This run uses the ASAP7 PDK with modified .lib files. The gates' delay, capacitance and power values were changed, so the results differ from those of the original ASAP7. The other PDK files (.lef, .gds, wire RC) are unchanged.

## src/rtl/alu_issue_unit_pkg.sv

```systemverilog
`default_nettype none
// ============================================================================
// Module : alu_issue_unit_pkg
// Brief  : Opcodes and FSM state encoding shared by the ALU issue unit.
// Rev    : 1.0
// ============================================================================
package alu_issue_unit_pkg;

  localparam logic [2:0] OP_ADD = 3'b000;
  localparam logic [2:0] OP_SUB = 3'b001;
  localparam logic [2:0] OP_AND = 3'b010;
  localparam logic [2:0] OP_OR  = 3'b011;
  localparam logic [2:0] OP_SLT = 3'b100;
  localparam logic [2:0] OP_XOR = 3'b101;
  localparam logic [2:0] OP_NOR = 3'b110;
  localparam logic [2:0] OP_LDI = 3'b111;

  localparam logic [1:0] IDLE = 2'd0;
  localparam logic [1:0] EXEC = 2'd1;
  localparam logic [1:0] WB   = 2'd2;

endpackage
`default_nettype wire

```

## src/rtl/alu_regfile.sv

```systemverilog
`default_nettype none
// ============================================================================
// Module : alu_regfile
// Brief  : REGS x N register file, one write port, three async read ports.
// Rev    : 1.0
// ============================================================================
module alu_regfile
  import alu_issue_unit_pkg::*;
#(
  parameter int N    = 4,
  parameter int REGS = 4,
  parameter int AW   = 2
) (
  input  logic          clk,
  input  logic          rst,
  input  logic          we,
  input  logic [AW-1:0] waddr,
  input  logic [N-1:0]  wdata,
  input  logic [AW-1:0] raddr_a,
  output logic [N-1:0]  rdata_a,
  input  logic [AW-1:0] raddr_b,
  output logic [N-1:0]  rdata_b,
  input  logic [AW-1:0] raddr_dbg,
  output logic [N-1:0]  rdata_dbg
);

  logic [N-1:0] r_mem [REGS];

  generate
    for (genvar i = 0; i < REGS; i++) begin : g_entry
      always_ff @(posedge clk or posedge rst) begin
        if (rst) begin
          r_mem[i] <= '0;
        end else if (we && (waddr == AW'(i))) begin
          r_mem[i] <= wdata;
        end
      end
    end
  endgenerate

  assign rdata_a   = r_mem[raddr_a];
  assign rdata_b   = r_mem[raddr_b];
  assign rdata_dbg = r_mem[raddr_dbg];

endmodule
`default_nettype wire

```

## src/rtl/alu_issue_unit.sv

```systemverilog
`default_nettype none
// ============================================================================
// Module : alu_issue_unit
// Brief  : Issue/writeback sequencer around an external 3-bit-control ALU.
// Rev    : 1.0
// ============================================================================
module alu_issue_unit
  import alu_issue_unit_pkg::*;
#(
  parameter  int N    = 4,
  parameter  int REGS = 4,
  localparam int AW   = $clog2(REGS)
) (
  input  logic          clk,
  input  logic          rst,
  input  logic          instr_valid,
  output logic          instr_ready,
  input  logic [2:0]    instr_op,
  input  logic [AW-1:0] instr_rd,
  input  logic [AW-1:0] instr_rs1,
  input  logic [AW-1:0] instr_rs2,
  input  logic [N-1:0]  instr_imm,
  output logic [N-1:0]  alu_a,
  output logic [N-1:0]  alu_b,
  output logic [2:0]    alu_control,
  input  logic [N-1:0]  alu_out,
  input  logic          alu_overflow,
  input  logic          alu_zero,
  output logic          wb_valid,
  output logic [AW-1:0] wb_rd,
  output logic [N-1:0]  wb_data,
  output logic          flag_zero,
  output logic          flag_ovf,
  input  logic [AW-1:0] dbg_addr,
  output logic [N-1:0]  dbg_data
);

  logic [1:0]    r_state;
  logic [1:0]    w_next_state;
  logic [2:0]    r_op;
  logic [AW-1:0] r_rd;
  logic [AW-1:0] r_rs1;
  logic [AW-1:0] r_rs2;
  logic [N-1:0]  r_result;
  logic          r_res_ovf;
  logic          r_res_zero;
  logic          r_flag_zero;
  logic          r_flag_ovf;
  logic          w_accept;
  logic          w_rf_we;
  logic [N-1:0]  w_rs1_data;
  logic [N-1:0]  w_rs2_data;

  assign w_accept = instr_valid && (r_state == IDLE);
  assign w_rf_we  = (r_state == WB);

  alu_regfile #(
    .N    (N),
    .REGS (REGS),
    .AW   (AW)
  ) u_regfile (
    .clk       (clk),
    .rst       (rst),
    .we        (w_rf_we),
    .waddr     (r_rd),
    .wdata     (r_result),
    .raddr_a   (r_rs1),
    .rdata_a   (w_rs1_data),
    .raddr_b   (r_rs2),
    .rdata_b   (w_rs2_data),
    .raddr_dbg (dbg_addr),
    .rdata_dbg (dbg_data)
  );

  always_ff @(posedge clk or posedge rst) begin
    if (rst) begin
      r_state <= IDLE;
    end else begin
      r_state <= w_next_state;
    end
  end

  always_comb begin
    w_next_state = r_state;
    case (r_state)
      IDLE: if (w_accept) w_next_state = (instr_op == OP_LDI) ? WB : EXEC;
      EXEC: w_next_state = WB;
      WB:   w_next_state = IDLE;
      default: w_next_state = IDLE;
    endcase
  end

  // LDI bypasses the ALU: the immediate lands straight in the result register.
  always_ff @(posedge clk or posedge rst) begin
    if (rst) begin
      r_op        <= '0;
      r_rd        <= '0;
      r_rs1       <= '0;
      r_rs2       <= '0;
      r_result    <= '0;
      r_res_ovf   <= 1'b0;
      r_res_zero  <= 1'b0;
      r_flag_zero <= 1'b0;
      r_flag_ovf  <= 1'b0;
    end else begin
      if (w_accept) begin
        r_op  <= instr_op;
        r_rd  <= instr_rd;
        r_rs1 <= instr_rs1;
        r_rs2 <= instr_rs2;
        if (instr_op == OP_LDI) begin
          r_result <= instr_imm;
        end
      end
      if (r_state == EXEC) begin
        r_result   <= alu_out;
        r_res_ovf  <= alu_overflow;
        r_res_zero <= alu_zero;
      end
      if ((r_state == WB) && (r_op != OP_LDI)) begin
        r_flag_zero <= r_res_zero;
        r_flag_ovf  <= r_res_ovf;
      end
    end
  end

  always_comb begin
    instr_ready = (r_state == IDLE);
    alu_a       = '0;
    alu_b       = '0;
    alu_control = OP_ADD;
    wb_valid    = 1'b0;
    wb_rd       = '0;
    wb_data     = '0;
    if (r_state == EXEC) begin
      alu_a       = w_rs1_data;
      alu_b       = w_rs2_data;
      alu_control = r_op;
    end
    if (r_state == WB) begin
      wb_valid = 1'b1;
      wb_rd    = r_rd;
      wb_data  = r_result;
    end
  end

  assign flag_zero = r_flag_zero;
  assign flag_ovf  = r_flag_ovf;

endmodule
`default_nettype wire

```

## config.mk

```make
export PLATFORM = asap7
export DESIGN_NAME = alu_issue_unit
export DESIGN_NICKNAME = d
export VERILOG_FILES = /design/src/rtl/alu_issue_unit_pkg.sv /design/src/rtl/alu_regfile.sv /design/src/rtl/alu_issue_unit.sv
export SDC_FILE = /design/constraint.sdc
export NUM_CORES = 1
export LEC_CHECK = 0
export BUFFER_PORTS_ARGS = -buffer_cell BUFx2_ASAP7_75t_R
export CAP_MARGIN = 30
export CORE_UTILIZATION = 30
export CORNER = TC
export CTS_CLUSTER_DIAMETER = 30
export DETAILED_ROUTE_END_ITERATION = 6
export GPL_ROUTABILITY_DRIVEN = 0
export HOLD_SLACK_MARGIN = 3.0
export PLACE_DENSITY = 0.6
export SYNTH_ARGS = -nofsm -noshare
export SYNTH_HDL_FRONTEND = slang
export SYNTH_SLANG_ARGS = --single-unit
export TC_NLDM_LIB_FILES = /design/modified/asap7sc7p5t_AO_RVT_TT_nldm_211120.lib /design/modified/asap7sc7p5t_INVBUF_RVT_TT_nldm_220122.lib /design/modified/asap7sc7p5t_OA_RVT_TT_nldm_211120.lib /design/modified/asap7sc7p5t_SIMPLE_RVT_TT_nldm_211120.lib /design/modified/asap7sc7p5t_SEQ_RVT_TT_nldm_220123.lib
```

## constraint.sdc

```tcl
# times in ps, capacitances in fF
create_clock -name clk -period 470 [get_ports clk]
set_input_delay 23.5 -clock clk [delete_from_list [all_inputs] [get_ports clk]]
set_output_delay 23.5 -clock clk [all_outputs]
set_load 1 [all_outputs]
```

## asap7_excerpts/config.mk

```make
# Some lines of asap7/config.mk
# The design's config.mk overrides what is set with ?=.
export DONT_USE_CELLS          = *x1p*_ASAP7* *xp*_ASAP7*
export DONT_USE_CELLS          += SDF* ICG*
export IO_PLACER_H             ?= M4
export IO_PLACER_V             ?= M5
export MIN_ROUTING_LAYER       ?= M2
export MIN_CLK_ROUTING_LAYER   ?= M4
export MAX_ROUTING_LAYER       ?= M7
```

## asap7_excerpts/tech.lef

```lef
# Some lines of asap7/lef/asap7_tech_1x_201209.lef
LAYER M1
  TYPE ROUTING ;
  DIRECTION VERTICAL ;
  PITCH 0.036 ;
  WIDTH 0.018 ;
END M1
LAYER M2
  TYPE ROUTING ;
  DIRECTION HORIZONTAL ;
  WIDTH 0.018 ;
  PITCH 0.045 0.036 ;
END M2
LAYER M3
  TYPE ROUTING ;
  DIRECTION VERTICAL ;
  PITCH 0.036 ;
  WIDTH 0.018 ;
END M3
LAYER M4
  TYPE ROUTING ;
  DIRECTION HORIZONTAL ;
  PITCH 0.048 ;
  WIDTH 0.024 ;
END M4
LAYER M5
  TYPE ROUTING ;
  DIRECTION VERTICAL ;
  PITCH 0.048 ;
  WIDTH 0.024 ;
END M5
LAYER M6
  TYPE ROUTING ;
  DIRECTION HORIZONTAL ;
  PITCH 0.064 ;
  WIDTH 0.032 ;
END M6
LAYER M7
  TYPE ROUTING ;
  DIRECTION VERTICAL ;
  PITCH 0.064 ;
  WIDTH 0.032 ;
  TYPE ROUTING ;
  DIRECTION VERTICAL ;
END M7
# Some lines of asap7/lef/asap7sc7p5t_28_R_1x_220121a.lef
SITE asap7sc7p5t
  CLASS CORE ;
  SIZE 0.054 BY 0.270 ;
END asap7sc7p5t
```

## asap7_excerpts/setRC.tcl

```tcl
# Some lines of asap7/setRC.tcl
# kohm/um and fF/um, for estimates until the routed wires are extracted.
set_layer_rc -layer M2 -resistance 4.62311E-02 -capacitance 1.84542E-01
set_layer_rc -layer M3 -resistance 3.63251E-02 -capacitance 1.53955E-01
set_layer_rc -layer M4 -resistance 2.03083E-02 -capacitance 1.89434E-01
set_layer_rc -layer M5 -resistance 1.93005E-02 -capacitance 1.71593E-01
set_layer_rc -layer M6 -resistance 1.18619E-02 -capacitance 1.76146E-01
set_layer_rc -layer M7 -resistance 1.25311E-02 -capacitance 1.47030E-01
set_wire_rc -signal -resistance 3.23151E-02 -capacitance 1.73323E-01
set_wire_rc -clock -resistance 5.13971E-02 -capacitance 1.44549E-01
```

## asap7_excerpts/modified/cells.lib

```liberty
/* Modified .lib (not the original ASAP7 values) */
/* Excerpt of the modified library that the flow read. It holds, for a selection of cell families,
   the type with the most instances after synthesis (run 1). Some cells of the worst setup path
   after synthesis (run 1) are included. Delay tables are given for some arcs of that path, cut to
   the rows and columns near its slews and loads. Of an arc's conditions, only those that set its
   delay on the path are kept. The other tables are samples, cut to their first index points. Units
   and nominal conditions, the same in each file, are given once. Everything else is left out. */
/* /design/modified/asap7sc7p5t_AO_RVT_TT_nldm_211120.lib (modified) */
library (asap7sc7p5t_AO_RVT_TT_nldm_211120) {
  delay_model : table_lookup;
  capacitive_load_unit (1,ff);
  leakage_power_unit : "1pW";
  time_unit : "1ps";
  voltage_unit : "1V";
  nom_voltage : 0.7;
  lu_table_template (delay_template_7x7_x1) {
    variable_1 : input_net_transition;
    variable_2 : total_output_net_capacitance;
  }
  cell (AO21x1_ASAP7_75t_R) {
    area : 0.08748;
    leakage_power () {
      value : 74.0131;
    }
    pin (Y) {
      direction : output;
      function : "(A1 * A2) + (B)";
      timing () {
        related_pin : "A1";
        timing_sense : positive_unate;
        timing_type : combinational;
        cell_rise (delay_template_7x7_x1) {
          index_1 ("5, 10, 20");
          index_2 ("0.72, 1.44");
          values ( \
            "22.0453, 26.3723", \
            "23.5102, 27.835", \
            "26.2009, 30.5303" \
          );
        }
      }
    }
    pin (A1) {
      direction : input;
      capacitance : 0.622748;
    }
    pin (A2) {
      direction : input;
      capacitance : 0.638422;
    }
    pin (B) {
      direction : input;
      capacitance : 0.639225;
    }
  }
}
/* /design/modified/asap7sc7p5t_INVBUF_RVT_TT_nldm_220122.lib (modified) */
library (asap7sc7p5t_INVBUF_RVT_TT_nldm_211120) {
  lu_table_template (delay_template_7x7_x1) {
    variable_1 : input_net_transition;
    variable_2 : total_output_net_capacitance;
  }
  cell (BUFx3_ASAP7_75t_R) {
    area : 0.08748;
    leakage_power () {
      value : 229.192;
    }
    pin (Y) {
      direction : output;
      function : "A";
    }
    pin (A) {
      direction : input;
      capacitance : 0.541447;
    }
  }
  cell (BUFx6f_ASAP7_75t_R) {
    area : 0.1458;
    pin (Y) {
      direction : output;
      function : "A";
      timing () {
        related_pin : "A";
        timing_sense : positive_unate;
        timing_type : combinational;
        cell_fall (delay_template_7x7_x1) {
          index_1 ("20, 40");
          index_2 ("5.76, 11.52");
          values ( \
            "41.0881, 47.6817", \
            "51.804, 58.6267" \
          );
        }
      }
    }
    pin (A) {
      direction : input;
      capacitance : 1.03447;
    }
  }
  cell (INVx1_ASAP7_75t_R) {
    area : 0.04374;
    leakage_power () {
      value : 38.8807;
    }
    pin (Y) {
      direction : output;
      function : "!A";
      timing () {
        related_pin : "A";
        timing_sense : negative_unate;
        timing_type : combinational;
        cell_rise (delay_template_7x7_x1) {
          index_1 ("5, 10, 20");
          index_2 ("0.72, 1.44, 2.88");
          values ( \
            "9.25558, 13.1873, 20.8712", \
            "11.6571, 15.5653, 23.1993", \
            "15.5349, 20.4599, 28.3606" \
          );
        }
      }
    }
    pin (A) {
      direction : input;
      capacitance : 0.607529;
    }
  }
}
/* /design/modified/asap7sc7p5t_OA_RVT_TT_nldm_211120.lib (modified) */
library (asap7sc7p5t_OA_RVT_TT_nldm_211120) {
  lu_table_template (delay_template_7x7_x1) {
    variable_1 : input_net_transition;
    variable_2 : total_output_net_capacitance;
  }
  power_lut_template (power_template_7x7_x1) {
    variable_1 : input_transition_time;
    variable_2 : total_output_net_capacitance;
  }
  cell (OA21x2_ASAP7_75t_R) {
    area : 0.10206;
    leakage_power () {
      value : 156.483;
    }
    pin (Y) {
      direction : output;
      function : "(A1 * B) + (A2 * B)";
      timing () {
        related_pin : "B";
        timing_sense : positive_unate;
        timing_type : combinational;
        when : "(A1 * !A2)";
        cell_rise (delay_template_7x7_x1) {
          index_1 ("40, 80, 160");
          index_2 ("1.44, 2.88, 5.76");
          values ( \
            "42.1851, 47.5343, 56.804", \
            "50.9655, 56.4602, 65.8339", \
            "63.2339, 68.989, 78.5902" \
          );
        }
      }
      internal_power () {
        related_pin : "B";
        when : "(!A1 * A2)";
        rise_power (power_template_7x7_x1) {
          index_1 ("5, 10, 20");
          index_2 ("1.44, 2.88");
          values ( \
            "0.229987, 0.241101", \
            "0.225084, 0.235863", \
            "0.219543, 0.224533" \
          );
        }
      }
    }
    pin (A1) {
      direction : input;
      capacitance : 0.565778;
    }
    pin (A2) {
      direction : input;
      capacitance : 0.596589;
    }
    pin (B) {
      direction : input;
      capacitance : 0.584107;
    }
  }
}
/* /design/modified/asap7sc7p5t_SIMPLE_RVT_TT_nldm_211120.lib (modified) */
library (asap7sc7p5t_SIMPLE_RVT_TT_nldm_211120) {
  lu_table_template (delay_template_7x7_x1) {
    variable_1 : input_net_transition;
    variable_2 : total_output_net_capacitance;
  }
  power_lut_template (power_template_7x7_x1) {
    variable_1 : input_transition_time;
    variable_2 : total_output_net_capacitance;
  }
  cell (AND3x1_ASAP7_75t_R) {
    area : 0.08748;
    leakage_power () {
      value : 61.4636;
    }
    pin (Y) {
      direction : output;
      function : "(A * B * C)";
      timing () {
        related_pin : "A";
        timing_sense : positive_unate;
        timing_type : combinational;
        cell_rise (delay_template_7x7_x1) {
          index_1 ("5, 10");
          index_2 ("0.72, 1.44, 2.88");
          values ( \
            "38.5496, 45.2067, 56.5914", \
            "40.8302, 47.5705, 58.8245" \
          );
        }
      }
    }
    pin (A) {
      direction : input;
      capacitance : 0.560267;
    }
    pin (B) {
      direction : input;
      capacitance : 0.525364;
    }
    pin (C) {
      direction : input;
      capacitance : 0.524675;
    }
  }
  cell (NAND2x1_ASAP7_75t_R) {
    area : 0.08748;
    leakage_power () {
      value : 53.8289;
    }
    pin (Y) {
      direction : output;
      function : "(!A) + (!B)";
      timing () {
        related_pin : "B";
        timing_sense : negative_unate;
        timing_type : combinational;
        cell_rise (delay_template_7x7_x1) {
          index_1 ("20, 40");
          index_2 ("0.72, 1.44");
          values ( \
            "23.689, 29.8682", \
            "31.6411, 40.0719" \
          );
        }
      }
      internal_power () {
        related_pin : "B";
        rise_power (power_template_7x7_x1) {
          index_1 ("5, 10, 20");
          index_2 ("0.72, 1.44, 2.88");
          values ( \
            "0.176444, 0.183463, 0.189148", \
            "0.169503, 0.175002, 0.181363", \
            "0.162636, 0.16682, 0.173158" \
          );
        }
      }
    }
    pin (A) {
      direction : input;
      capacitance : 0.970379;
    }
    pin (B) {
      direction : input;
      capacitance : 0.970524;
    }
  }
  cell (NOR2x1_ASAP7_75t_R) {
    area : 0.08748;
    leakage_power () {
      value : 50.0583;
    }
    pin (Y) {
      direction : output;
      function : "(!A * !B)";
      timing () {
        related_pin : "A";
        timing_sense : negative_unate;
        timing_type : combinational;
        cell_rise (delay_template_7x7_x1) {
          index_1 ("5, 10");
          index_2 ("0.72, 1.44, 2.88");
          values ( \
            "10.0658, 13.1087, 19.1032", \
            "11.6966, 14.7635, 20.7891" \
          );
        }
      }
    }
    pin (A) {
      direction : input;
      capacitance : 0.901224;
    }
    pin (B) {
      direction : input;
      capacitance : 0.915462;
    }
  }
  cell (OR4x1_ASAP7_75t_R) {
    area : 0.10206;
    leakage_power () {
      value : 98.5979;
    }
    pin (Y) {
      direction : output;
      function : "(A) + (B) + (C) + (D)";
      timing () {
        related_pin : "C";
        timing_sense : positive_unate;
        timing_type : combinational;
        cell_fall (delay_template_7x7_x1) {
          index_1 ("10, 20, 40");
          index_2 ("0.72, 1.44, 2.88");
          values ( \
            "57.7545, 64.1048, 74.4114", \
            "60.9082, 67.2822, 77.5609", \
            "66.9271, 73.2807, 83.5427" \
          );
        }
      }
    }
    pin (A) {
      direction : input;
      capacitance : 0.637907;
    }
    pin (B) {
      direction : input;
      capacitance : 0.590485;
    }
    pin (C) {
      direction : input;
      capacitance : 0.586121;
    }
    pin (D) {
      direction : input;
      capacitance : 0.606938;
    }
  }
  cell (TIEHIx1_ASAP7_75t_R) {
    area : 0.04374;
    leakage_power () {
      value : 0.99959;
    }
    pin (H) {
      direction : output;
      function : "1";
    }
  }
}
/* /design/modified/asap7sc7p5t_SEQ_RVT_TT_nldm_220123.lib (modified) */
library (asap7sc7p5t_SEQ_RVT_TT_nldm_220123) {
  lu_table_template (delay_template_7x7) {
    variable_1 : input_net_transition;
    variable_2 : total_output_net_capacitance;
  }
  power_lut_template (passive_power_template_7x1) {
    variable_1 : input_transition_time;
  }
  cell (DFFASRHQNx1_ASAP7_75t_R) {
    area : 0.37908;
    leakage_power () {
      value : 207.76;
    }
    pin (QN) {
      direction : output;
      function : "IQN";
      timing () {
        related_pin : "CLK";
        timing_sense : non_unate;
        timing_type : rising_edge;
        cell_fall (delay_template_7x7) {
          index_1 ("5, 10, 20");
          index_2 ("1.44, 2.88, 5.76, 11.52");
          values ( \
            "82.5489, 95.4469, 114.516, 145.209", \
            "84.9982, 97.9025, 116.972, 147.671", \
            "89.768, 102.675, 121.748, 152.45" \
          );
        }
      }
    }
    pin (CLK) {
      direction : input;
      capacitance : 0.541592;
      internal_power () {
        when : "(!D * !RESETN * !SETN * !QN)";
        rise_power (passive_power_template_7x1) {
          index_1 ("5, 10");
          values ( \
            "0.400521, 0.396162" \
          );
        }
      }
    }
    pin (D) {
      direction : input;
      capacitance : 0.657164;
    }
    pin (RESETN) {
      direction : input;
      capacitance : 0.865554;
    }
    pin (SETN) {
      direction : input;
      capacitance : 1.26296;
    }
    ff (IQN,IQNN) {
      clear : "!SETN";
      clocked_on : "CLK";
      next_state : "!D";
      preset : "!RESETN";
    }
  }
}
```

The following results are with the modified .lib, not the original.
# [Word-level counts from Yosys, hierarchy flattened]
# Index checks and enable logic that the tools add are counted.
[op_classes] n_mux=21 eq_ne=8 n_bitwise=3 reduce_logical=11 magnitude_cmp=3
[op_table] operator="$mux 4" n=12
[op_table] operator="$bmux 4 s2" n=3
[op_table] operator="$ge 3x3->1 const B" n=3
[op_table] operator="$not 2->3" n=3
[op_table] operator="$eq 2x2->1 const B" n=3
[op_table] operator="$logic_and 1x1->1" n=6
[op_table] operator="$mux 2" n=3
[op_table] operator="$eq 2x1->1 const B" n=2
[op_table] operator="$logic_not 2->1" n=2
[op_table] operator="$pmux 2 s2" n=1
[op_table] operator="$reduce_bool 2->1" n=2
[op_table] operator="$eq 3x3->1 const B" n=1
[op_table] operator="$mux 3" n=1
[op_table] operator="$ne 3x3->1 const B" n=1
[op_table] operator="$ne 2x1->1 const B" n=1
[op_table] operator="$reduce_and 2->1" n=1
[op_table] operator="$mux 1" n=1
[word_totals] out_inout_bits=25 reg_bits=35 input_bits=24 word_cells=60

# [Depth between registers and ports, before layout]
# Gate-level depths: netlist (run 1).
[logic_depth] word_depth=5 ltp_mapped=6

# [Hierarchy]
# A second synthesis (run 1) with hierarchy kept.
[unflattened] hier_cells=267 area_unflattened_um2=35.182
[by_module_without_submodules] mod="alu_regfile" n_inst=1 area_each_um2=18.619 cells_per_inst=143
[by_module_without_submodules] mod="alu_issue_unit" n_inst=1 area_each_um2=16.563 cells_per_inst=124

# [Least setup slack after synthesis (run 1)]
# OpenSTA, ideal clock, no wires.
[synth_path] path_type="flip-flop to flip-flop" startpoint="register r_state[1]" endpoint="register u_regfile.r_mem[12] in the netlist's numbering" slack_ps=98.7 arrival_ps=338.3 setup_ps=33.0 stages_incl_launch_ff=6 path_cell_list="DFFASRHQNx1 > BUFx4f > OR4x1 > BUFx6f > NAND2x1 > OA21x2"
[synth_via] elab_chain_cells=2
[synth_rtl] item="start: declaration" line="alu_issue_unit.sv:38" rtl="logic [1:0] r_state;"
[synth_rtl] item="start signal: assignment" line="alu_issue_unit.sv:79" rtl="r_state <= w_next_state;"
[synth_rtl] item="$eq 2x2->1" line="alu_issue_unit.sv:55" rtl="assign w_rf_we = (r_state == WB);"
[synth_rtl] item="$logic_and 1x1->1" line="alu_regfile.sv:34" rtl="end else if (we && (waddr == AW'(i))) begin"
[synth_rtl] item="end signal: indexed assignment" line="alu_regfile.sv:35" rtl="r_mem[i] <= wdata;"
[synth_rtl] item="end: declaration" line="alu_regfile.sv:27" rtl="logic [N-1:0] r_mem [REGS];"
# No other way between the ends.
# A chain may end at the register's enable or synchronous reset.

# [Worst setup path after layout (run 1)]
[layout_path] startpoint="register r_state[0]" endpoint="output alu_control[0]"
[layout_via] elab_chain_cells=2
[layout_rtl] item="$eq 2x1->1" line="alu_issue_unit.sv:135" rtl="if (r_state == EXEC) begin"
[layout_rtl] item="$mux 3" line="alu_issue_unit.sv:135"
[layout_rtl] item="end: declaration" line="alu_issue_unit.sv:25" rtl="output logic [2:0] alu_control,"
# No other way between the ends.

# [Use of the excerpt's cells after synthesis (run 1)]
[synth_cells_by_type] cell_type="NAND2x1" n=45 total_area_um2=3.937
[synth_cells_by_type] cell_type="OA21x2" n=36 total_area_um2=3.674
[synth_cells_by_type] cell_type="DFFASRHQNx1" n=35 total_area_um2=13.268
[synth_cells_by_type] cell_type="INVx1" n=24 total_area_um2=1.050
[synth_cells_by_type] cell_type="AO21x1" n=17 total_area_um2=1.487
[synth_cells_by_type] cell_type="AND3x1" n=13 total_area_um2=1.137
[synth_cells_by_type] cell_type="NOR2x1" n=12 total_area_um2=1.050
[synth_cells_by_type] cell_type="BUFx3" n=5 total_area_um2=0.437
[synth_cells_by_type] cell_type="BUFx6f" n=4 total_area_um2=0.583
[synth_cells_by_type] cell_type="OR4x1" n=4 total_area_um2=0.408
[synth_cells_by_type] cell_type="TIEHIx1" n=1 total_area_um2=0.044
[synth_cells_by_type] cell_type="types not in the excerpt (11)" n=39 total_area_um2=4.403
[synth_cells_by_type] cell_type="all cells" n=235 total_area_um2=31.478

# [Slew, load and delay along the worst setup path after synthesis (run 1)]
# OpenSTA, ideal clock, no wires.
[synth_launch] path_type="flip-flop to flip-flop" launch_clk_at_ps=0.0
[synth_path_arcs] cell_type="DFFASRHQNx1" pins="CLK -> QN" edges="rise -> fall" in_slew_ps=0.0 load_cap_fF=3.56 arc_delay_ps=97.5 t_out_ps=97.5
[synth_path_arcs] cell_type="BUFx4f" pins="A -> Y" edges="fall -> fall" in_slew_ps=60.3 load_cap_fF=6.91 arc_delay_ps=66.1 t_out_ps=163.6
[synth_path_arcs] cell_type="OR4x1" pins="C -> Y" edges="fall -> fall" in_slew_ps=31.3 load_cap_fF=1.03 arc_delay_ps=67.1 t_out_ps=230.7
[synth_path_arcs] cell_type="BUFx6f" pins="A -> Y" edges="fall -> fall" in_slew_ps=25.7 load_cap_fF=6.27 arc_delay_ps=44.7 t_out_ps=275.4
[synth_path_arcs] cell_type="NAND2x1" pins="B -> Y" edges="fall -> rise" in_slew_ps=21.4 load_cap_fF=0.58 arc_delay_ps=23.0 t_out_ps=298.5
[synth_path_arcs] cell_type="OA21x2" pins="B -> Y" edges="rise -> rise" in_slew_ps=42.5 load_cap_fF=0.66 arc_delay_ps=39.8 t_out_ps=338.3
[synth_path_end] arrival_ps=338.3 required_time_ps=437.0 slack_ps=98.7

The following results are with the modified .lib, not the original.
==> summary.md, run 1 <==
| Metric | Value |
|---|---|
| Status | finished clean |
| Clk buf depth | 2 |
| Max Slew Vio Count | 0 |
| Top Usage Layer GRT | M2 |
| Clock sink total | 35 |
| Max Fclk | 2.25 GHz |
| Crit path cell chain | INVx2, NAND2x1, NOR2x1, BUFx2 |
| Die height | 12.2 microns |
| Initial drt markers | 63 |
| FFs w/ async S/R, synth | 100% |
| Resize count post-CTS | 0 |
| Horiz. Die Dim | 12.2 microns |
| Worst EP required | 447 ps |
| Clk slew on worst S/H paths | approximately 65 ps |
| Crit path capture type | primary output |
| Starting Density | 30.9% |
| Min-delay src | alu_out[0] |
| Critical Path AT | 421 ps |
| Worst skew pair latency | 97 ps |
| H-tree depth | 2 |
| Slowest cell on the critical path | DFFASRHQNx1 |
| Top_reg_cell synth | DFFASRHQNx1 |
| Worst setup margin | 25.5 ps |
| Routed wire length per instance | 1.60 microns |
| CTS tree | built |
| GRT M3 Usage | about 11% |
| Period utilization | between 90% and 100% |
| Post-Route WL | 691 microns |
| Fillers | about 550 |
| Crit-path max FO | 11 |
| Design area | 41.5 sq um |
| Power density over cell area | 12800 nW/um^2 |
| First-pass GRT wire length | 1130 microns |
| Worst Path Buf+Inv | 2 |
| Unrepaired setup endpoints after global routing | no |
| Non-filler instance count after layout | 431 |
| Placed Cells | 379 |
| Register Area | 13.3 sq um |
| Area Growth Syn to Fin | 31.9% |
| Post-Syn Area | around 31 sq um |
| GR M2 Demand/Resource | 13.6% |
| Reg-to-reg setup timing slack | 34 ps |
| Avg Inst Size Synth | 0.134 sq um |
| M4 GRT Util | under 10% |
| Layout cell share with drive strength beyond 1 | 46.8% |
| Min-Delay Path Depth | 4 |
| Post-synthesis cell type count | 22 |
| Leak | between 20 and 25 nW |
| Actual slew at the worst max-slew pin | roughly 240 ps |
| Min-delay worst type | input pin to flip-flop |
| FF+latch count, synth | 35 |
| Vias in the first global route | about 2300 |
| Core Footprint | 102 sq um |
| PortBufs | 48 |
| Ant diodes | 0 |
| Peak VDD IR | about 2.9 mV |
| Antenna-violating nets left | 0 |
| Ys Warns | 1 |
| All-Layer GR Usage | 5.75% |
| IO Pins | between 40 and 50 |
| Fin. Hold Viols | 0 |
| Kind of cell adding the most delay to the critical path | simple AND/OR/NAND/NOR gates |
| Sum Neg Setup Slack | 0 ps |
| FP Rows | 37 |
| Reg-to-Reg End | r_rd[0]$_DFFE_PP0P_ |
| Fin nets | 380 |
| Post-detailed-route via-to-cell ratio | approximately 6 |
| Drt drc | 0 |
| Pin count of the biggest net entering global routing | 36 |
| Die ar. | 150 sq um |
| Dpl ws | 91.7 ps |
| Fin Clk Skew | between 9 and 10 ps |
| Slew HR | 25.9% |
| Critical path startpoint category | flip-flop |
| Mapped Cells | 235 |
| Clk root buf | BUFx2 |
| HPWL Detailed | 507 microns |
| Hold path endpoint | r_result[0]$_DFFE_PP0P_ |
| Tmin final | 444 ps |
| Drt first pass iters | 4 |
| Worst r2r src | r_state[1]$_DFFE_PP0P_ |
| Num CTS Buffers | 5 |
| Register area share after synthesis | 42.1% |
| Remaining Overflow, GRT | 0 |
| CP max stage delay | ~110 ps |
| Critical setup path kind | flip-flop to primary output |
| Via count | 2513 |
| Worst hold-check slack | 10.5 ps |
| Final setup violation count | 0 |
| Count of maximum capacitance violations | 0 |
| Post-place instance area | 37.4 sq um |
| Reg2reg path depth | 6 |
| Area of the multi-input gates | approximately 16 sq um |
how the worst max path moves through the flow:
stage	depth (start not counted)	to	slack [ps]	startpoint
floorplan	5	u_regfile.r_mem[12]$_DFFE_PP0P_	99	r_state[1]$_DFFE_PP0P_
global placement	5	flag_ovf$_DFFE_PP0P_	94	r_state[1]$_DFFE_PP0P_
detailed placement	4	alu_a[1]	92	r_rs1[0]$_DFFE_PP0P_
CTS	4	alu_control[2]	23	r_state[0]$_DFFE_PP0P_
global route	4	alu_control[1]	0.4	r_state[0]$_DFFE_PP0P_
finish	4	alu_control[0]	26	r_state[0]$_DFFE_PP0P_
tightest hold or removal path: cells and delay by family:
| family | cells | cell delay (ps) |
|---|---|---|
| buffers and inverters | 2 | 59 |
| AO/OA/AOI/OAI | 1 | 29 |
| AND/OR/NAND/NOR | 1 | 31 |
layer usage:
layer  up-vias  routed length (microns)
M1         998                        -
M2        1371                      279
M3         120                      323
M4          24                       62
M5           0                       25
M6           0                        0
M7           -                        0
flip-flops by register name, indices dropped and copies added (netlist names):
signal / flops
flag_ovf: 1
r_state: 2
r_res_zero: 1
r_result: 4
r_op: 3
r_rs2: 2
r_rs1: 2
u_regfile.r_mem: 16
flag_zero: 1
r_res_ovf: 1
r_rd: 2
synthesized netlist by cell type (2+ instances only):
master       instances  area (sq um)
INVx1               24          1.05
NOR2x1              12          1.05
AND3x1              13          1.14
OA21x2              36          3.67
DFFASRHQNx1         35          13.3
OR4x1                4         0.408
AO221x1              3         0.437
AND2x4               3         0.437
BUFx3                5         0.437
BUFx2                4         0.292
INVx2                2         0.117
AO21x1              17          1.49
AOI21x1              2         0.233
OA211x2             20          2.33
BUFx6f               4         0.583
NAND2x1             45          3.94
cell usage in the layout (no fill, tap or decap), types with 4 or more instances in the layout:
master and n:
DFFASRHQNx1 35, OR4x1 4, BUFx3 4, AND3x1 13
OA21x2 36, TIEHIx1 35, NAND2x1 45, OA211x2 20
AO21x1 17, INVx1 23, BUFx2 92, NOR2x1 12
through the flow:
step	power, mW	utilization (%)
floorplan	0.438	-
global placement	0.472	36.7
detailed placement	0.473	36.7
CTS	0.531	40.6
global route	0.549	40.7
finish	0.530	40.7
cell type report:
type | count | share of cell area (%)
clock buffer | 7 | 1.44
clock inverter | 1 | 0.176
inverter | 26 | 2.85
multi-input combinational | 159 | 37.5
sequential | 35 | 32.0
tap | 74 | 5.20
tie | 35 | 3.69
timing repair buffer | 94 | 17.2
cell families (layout without fill, tap and decap cells):
family          after synthesis  after routing  share of synthesized area, %
compound gates               78             78                          25.9
buf+inv                      40            128                          8.24
flops                        35             35                          42.1
other cells                   1             35                         0.139
simple gates                 81             81                          23.5
repair_timing:
action / CTS / global route
hold buffers: 38 / 1
hold endpoints to repair: 51 / 1
endpoints found under the setup margin: 13 / 0
setup buffers: 5 / 0
power by group:
part           switching [mW]  total, mW  leakage, nW  internal (mW)
logic                  0.0934      0.230         19.1          0.137
registers              0.0429      0.250         4.63          0.207
clock network          0.0323     0.0500        0.784         0.0177
total                   0.169      0.530         24.5          0.361
Power figures use the tool's default switching activity.
==> inputs of run 2 (changes only) <==
==> constraint.sdc (replaced) <==
# times in ps, capacitances in fF
create_clock -name clk -period 470 [get_ports clk]
set_input_delay 70.5 -clock clk [delete_from_list [all_inputs] [get_ports clk]]
set_output_delay 70.5 -clock clk [all_outputs]
set_load 1 [all_outputs]
The following results are with the modified .lib, not the original.
==> run 2 against run 1 <==
  * The run now ends with setup timing unresolved
  * Wire length fell by 2.7%
  * Power about the same
  * Largest power group unchanged
  * Cell area is 2.0% lower
  * Setup slack worse by 38 ps
  * Fmax is 7.9% lower
  * Non-clock buffer count fell by 20
  * Die area unchanged
  * Hold slack gained 2.4 ps
  * Utilization shrank 0.83 points
  * Sequential cell count unchanged
  * Sequential share of layout area is 0.66 points higher
==> summary.md, run 2 (same netlist as run 1, synthesis figures left out) <==
| Metric | Value |
|---|---|
| Status | finished with violations |
| Failing checks | setup timing |
| Unrepaired setup endpoints after global routing | yes |
| Leak | 24.8 nW (+1.3%) |
| Highest metal used | M5 |
| Peak VDD IR | 3.33 mV (+17%) |
| HPWL Detailed | 503 microns (-0.69%) |
| Crit-path max FO | 14 (+3) |
| Sum Neg Setup Slack | -69.0 ps (-69.0 ps) |
| Remaining Overflow, GRT | 0 (unchanged) |
| Post-Route WL | 672 microns (-2.7%) |
| M4 WL | 66 microns (+6.5%) |
| Fin. Hold Viols | 0 (unchanged) |
| Most common cell after layout, fill and taps aside | BUFx2 |
| Area Growth Syn to Fin | 29.2% |
| Die ar. | 150 sq um (unchanged) |
| Via count | 2474 (-1.6%) |
| Critical Path AT | 412 ps (-9 ps) |
| Routed wire length per instance | 1.63 microns (+1.7%) |
| Tmin final | 482 ps (+37.9 ps) |
| Antenna-violating nets left | 0 (unchanged) |
| Actual slew at the worst max-slew pin | 243 ps (+5.52 ps) |
| Fin Clk Skew | 9.56 ps (+0.424 ps) |
| Critical path startpoint category | flip-flop |
| Slew HR | 24.2% (-1.7 points) |
| FP Rows | 37 (unchanged) |
| Crit path cell chain | BUFx6f, NAND2x1, OA211x2, OA21x2, BUFx2 |
| Vias in the first global route | 2353 (+0.60%) |
| Die height | 12.2 microns (unchanged) |
| Max Slew Vio Count | 0 (unchanged) |
| Fillers | 545 (-0.37%) |
| CTS tree | built |
| M2 WL | 268 microns (-3.9%) |
| All-Layer GR Usage | 5.63% (-0.12 points) |
| First-pass GRT wire length | 1110 microns (-1.9%) |
| Worst setup margin | -12.4 ps (-37.9 ps) |
| Pin count of the biggest net entering global routing | 36 (unchanged) |
| Max Fclk | 2.07 GHz (-7.9%) |
| Final setup violation count | 8 (+8) |
| Register Area | 13.3 sq um (unchanged) |
| Crit path capture type | primary output |
| Drt first pass iters | 2 (-2) |
| Drt drc | 0 (unchanged) |
| Design area | 40.7 sq um (-2.0%) |
| PortBufs | 48 (unchanged) |
| Worst skew pair latency | 98 ps (about the same) |
| Clk slew on worst S/H paths | 66 ps (about the same) |
| Biggest registers after layout | u_regfile.r_mem (16), r_result (4), r_op (3) |
| Post-detailed-route via-to-cell ratio | 6.00 (+3.0%) |
| Kind of cell adding the most delay to the critical path | flip-flops |
| Fin nets | 361 (-5.0%) |
| Post-place instance area | 37.4 sq um (unchanged) |
| Worst Path Buf+Inv | 2 (unchanged) |
| Clk root buf | BUFx2 |
| IO Pins | 49 (unchanged) |
| Clock sink total | 35 (unchanged) |
| Num CTS Buffers | 5 (unchanged) |
| Power density over cell area | 13000 nW/um^2 (+2.0%) |
| Critical setup path kind | flip-flop to primary output |
| Core Footprint | 102 sq um (unchanged) |
| Worst EP required | 400 ps (-47 ps) |
| Slowest cell on the critical path | DFFASRHQNx1 |
| Count of maximum capacitance violations | 0 (unchanged) |
| Area of the multi-input gates | 15.7 sq um (+0.75%) |
| Min-delay worst type | input pin to asynchronous set/reset pin |
| Register with the most flip-flops | u_regfile.r_mem |
| H-tree depth | 2 (unchanged) |
| Clk buf depth | 2 (unchanged) |
| Worst hold-check slack | 12.8 ps (+2.38 ps) |
| Starting Density | 30.9% (unchanged) |
| Horiz. Die Dim | 12.2 microns (unchanged) |
| CP max stage delay | 105 ps (-9 ps) |
| Initial drt markers | 58 (-7.9%) |
| Layout cell share with drive strength beyond 1 | 44.1% (-2.7 points) |
| Max FFs per register | 16 (unchanged) |
| Period utilization | 103% (+8.1 points) |
| Ant diodes | 0 (unchanged) |
| M3 WL post-DR | 313 microns (-3.1%) |
| Most frequent cells in the layout | BUFx2, NAND2x1, OA21x2 |
[run 2: cell types whose count changed in the layout (fill, tap and decap cells not counted), sizes merged]
cell and change:
BUF -21, INV +2
[run 2: where the power goes]
part	leakage [nW]	internal, mW	switching [mW]
Sequential	4.63	0.207	0.0423
Clock	0.709	0.0162	0.0344
Combinational	19.5	0.138	0.0922
[run 2: area by class of cell]
type / instances / share of cell area (%)
Timing Repair inverter: 1 / 0.143
Multi-Input combinational cell: 159 / 38.6
Sequential cell: 35 / 32.6
Timing Repair Buffer: 74 / 15.1
Tap cell: 74 / 5.31
Inverter: 26 / 2.90
Clock inverter: 2 / 0.430
Tie cell: 35 / 3.76
Clock buffer: 6 / 1.18
[run 2: per-stage QoR]
| stage | setup WS [ps] | power, mW | util, % | std cells |
|---|---|---|---|---|
| floorplan | 98.7 | 0.438 | - | 269 |
| global placement | 52.7 | 0.470 | 36.7 | 379 |
| detailed placement | 49.6 | 0.472 | 36.7 | 379 |
| CTS | -12.3 | 0.528 | 39.3 | 408 |
| global route | -26.2 | 0.549 | 39.9 | 412 |
| finish | -12.4 | 0.530 | 39.9 | 412 |
[run 2: per-layer routing]
layer	vias to the layer above	GRT usage, %
M6	0	0
M3	147	10.8
M2	1342	12.8
M5	0	1.85
M7	-	0
M4	25	2.25
M1	960	-
[run 2: what timing repair did]
action / 4_1_cts / 5_1_grt
cloned: 1 / 0
setup endpoints to repair: 19 / 18
setup buffers: 9 / 4
hold buffers: 11 / 0
resized for setup: 13 / 8
endpoints found under the hold margin: 11 / 0
pin swaps: 0 / 5
[run 2: worst paths after layout]
path | startpoint | to | cells after the start | slack, ps
max | r_rs2[0]$_DFFE_PP0P_ | alu_b[2] | 5 | -12
min | rst | r_rs1[0]$_DFFE_PP0P_ | 2 | 13
max reg2reg | r_state[1]$_DFFE_PP0P_ | u_regfile.r_mem[8]$_DFFE_PP0P_ | 4 | 18
min reg2reg | flag_ovf$_DFFE_PP0P_ | flag_ovf$_DFFE_PP0P_ | 1 | 85
max in group asynchronous | rst | u_regfile.r_mem[3]$_DFFE_PP0P_ | 2 | 399
min in group clk | alu_out[3] | r_result[3]$_DFFE_PP0P_ | 3 | 16
[run 2: worst reg2reg max path, stage delays in order (launching register included)]
cell	delay, ps
DFFASRHQNx1	153
BUFx3	77
OR4x1	105
NAND2x1	50
OA21x2	42
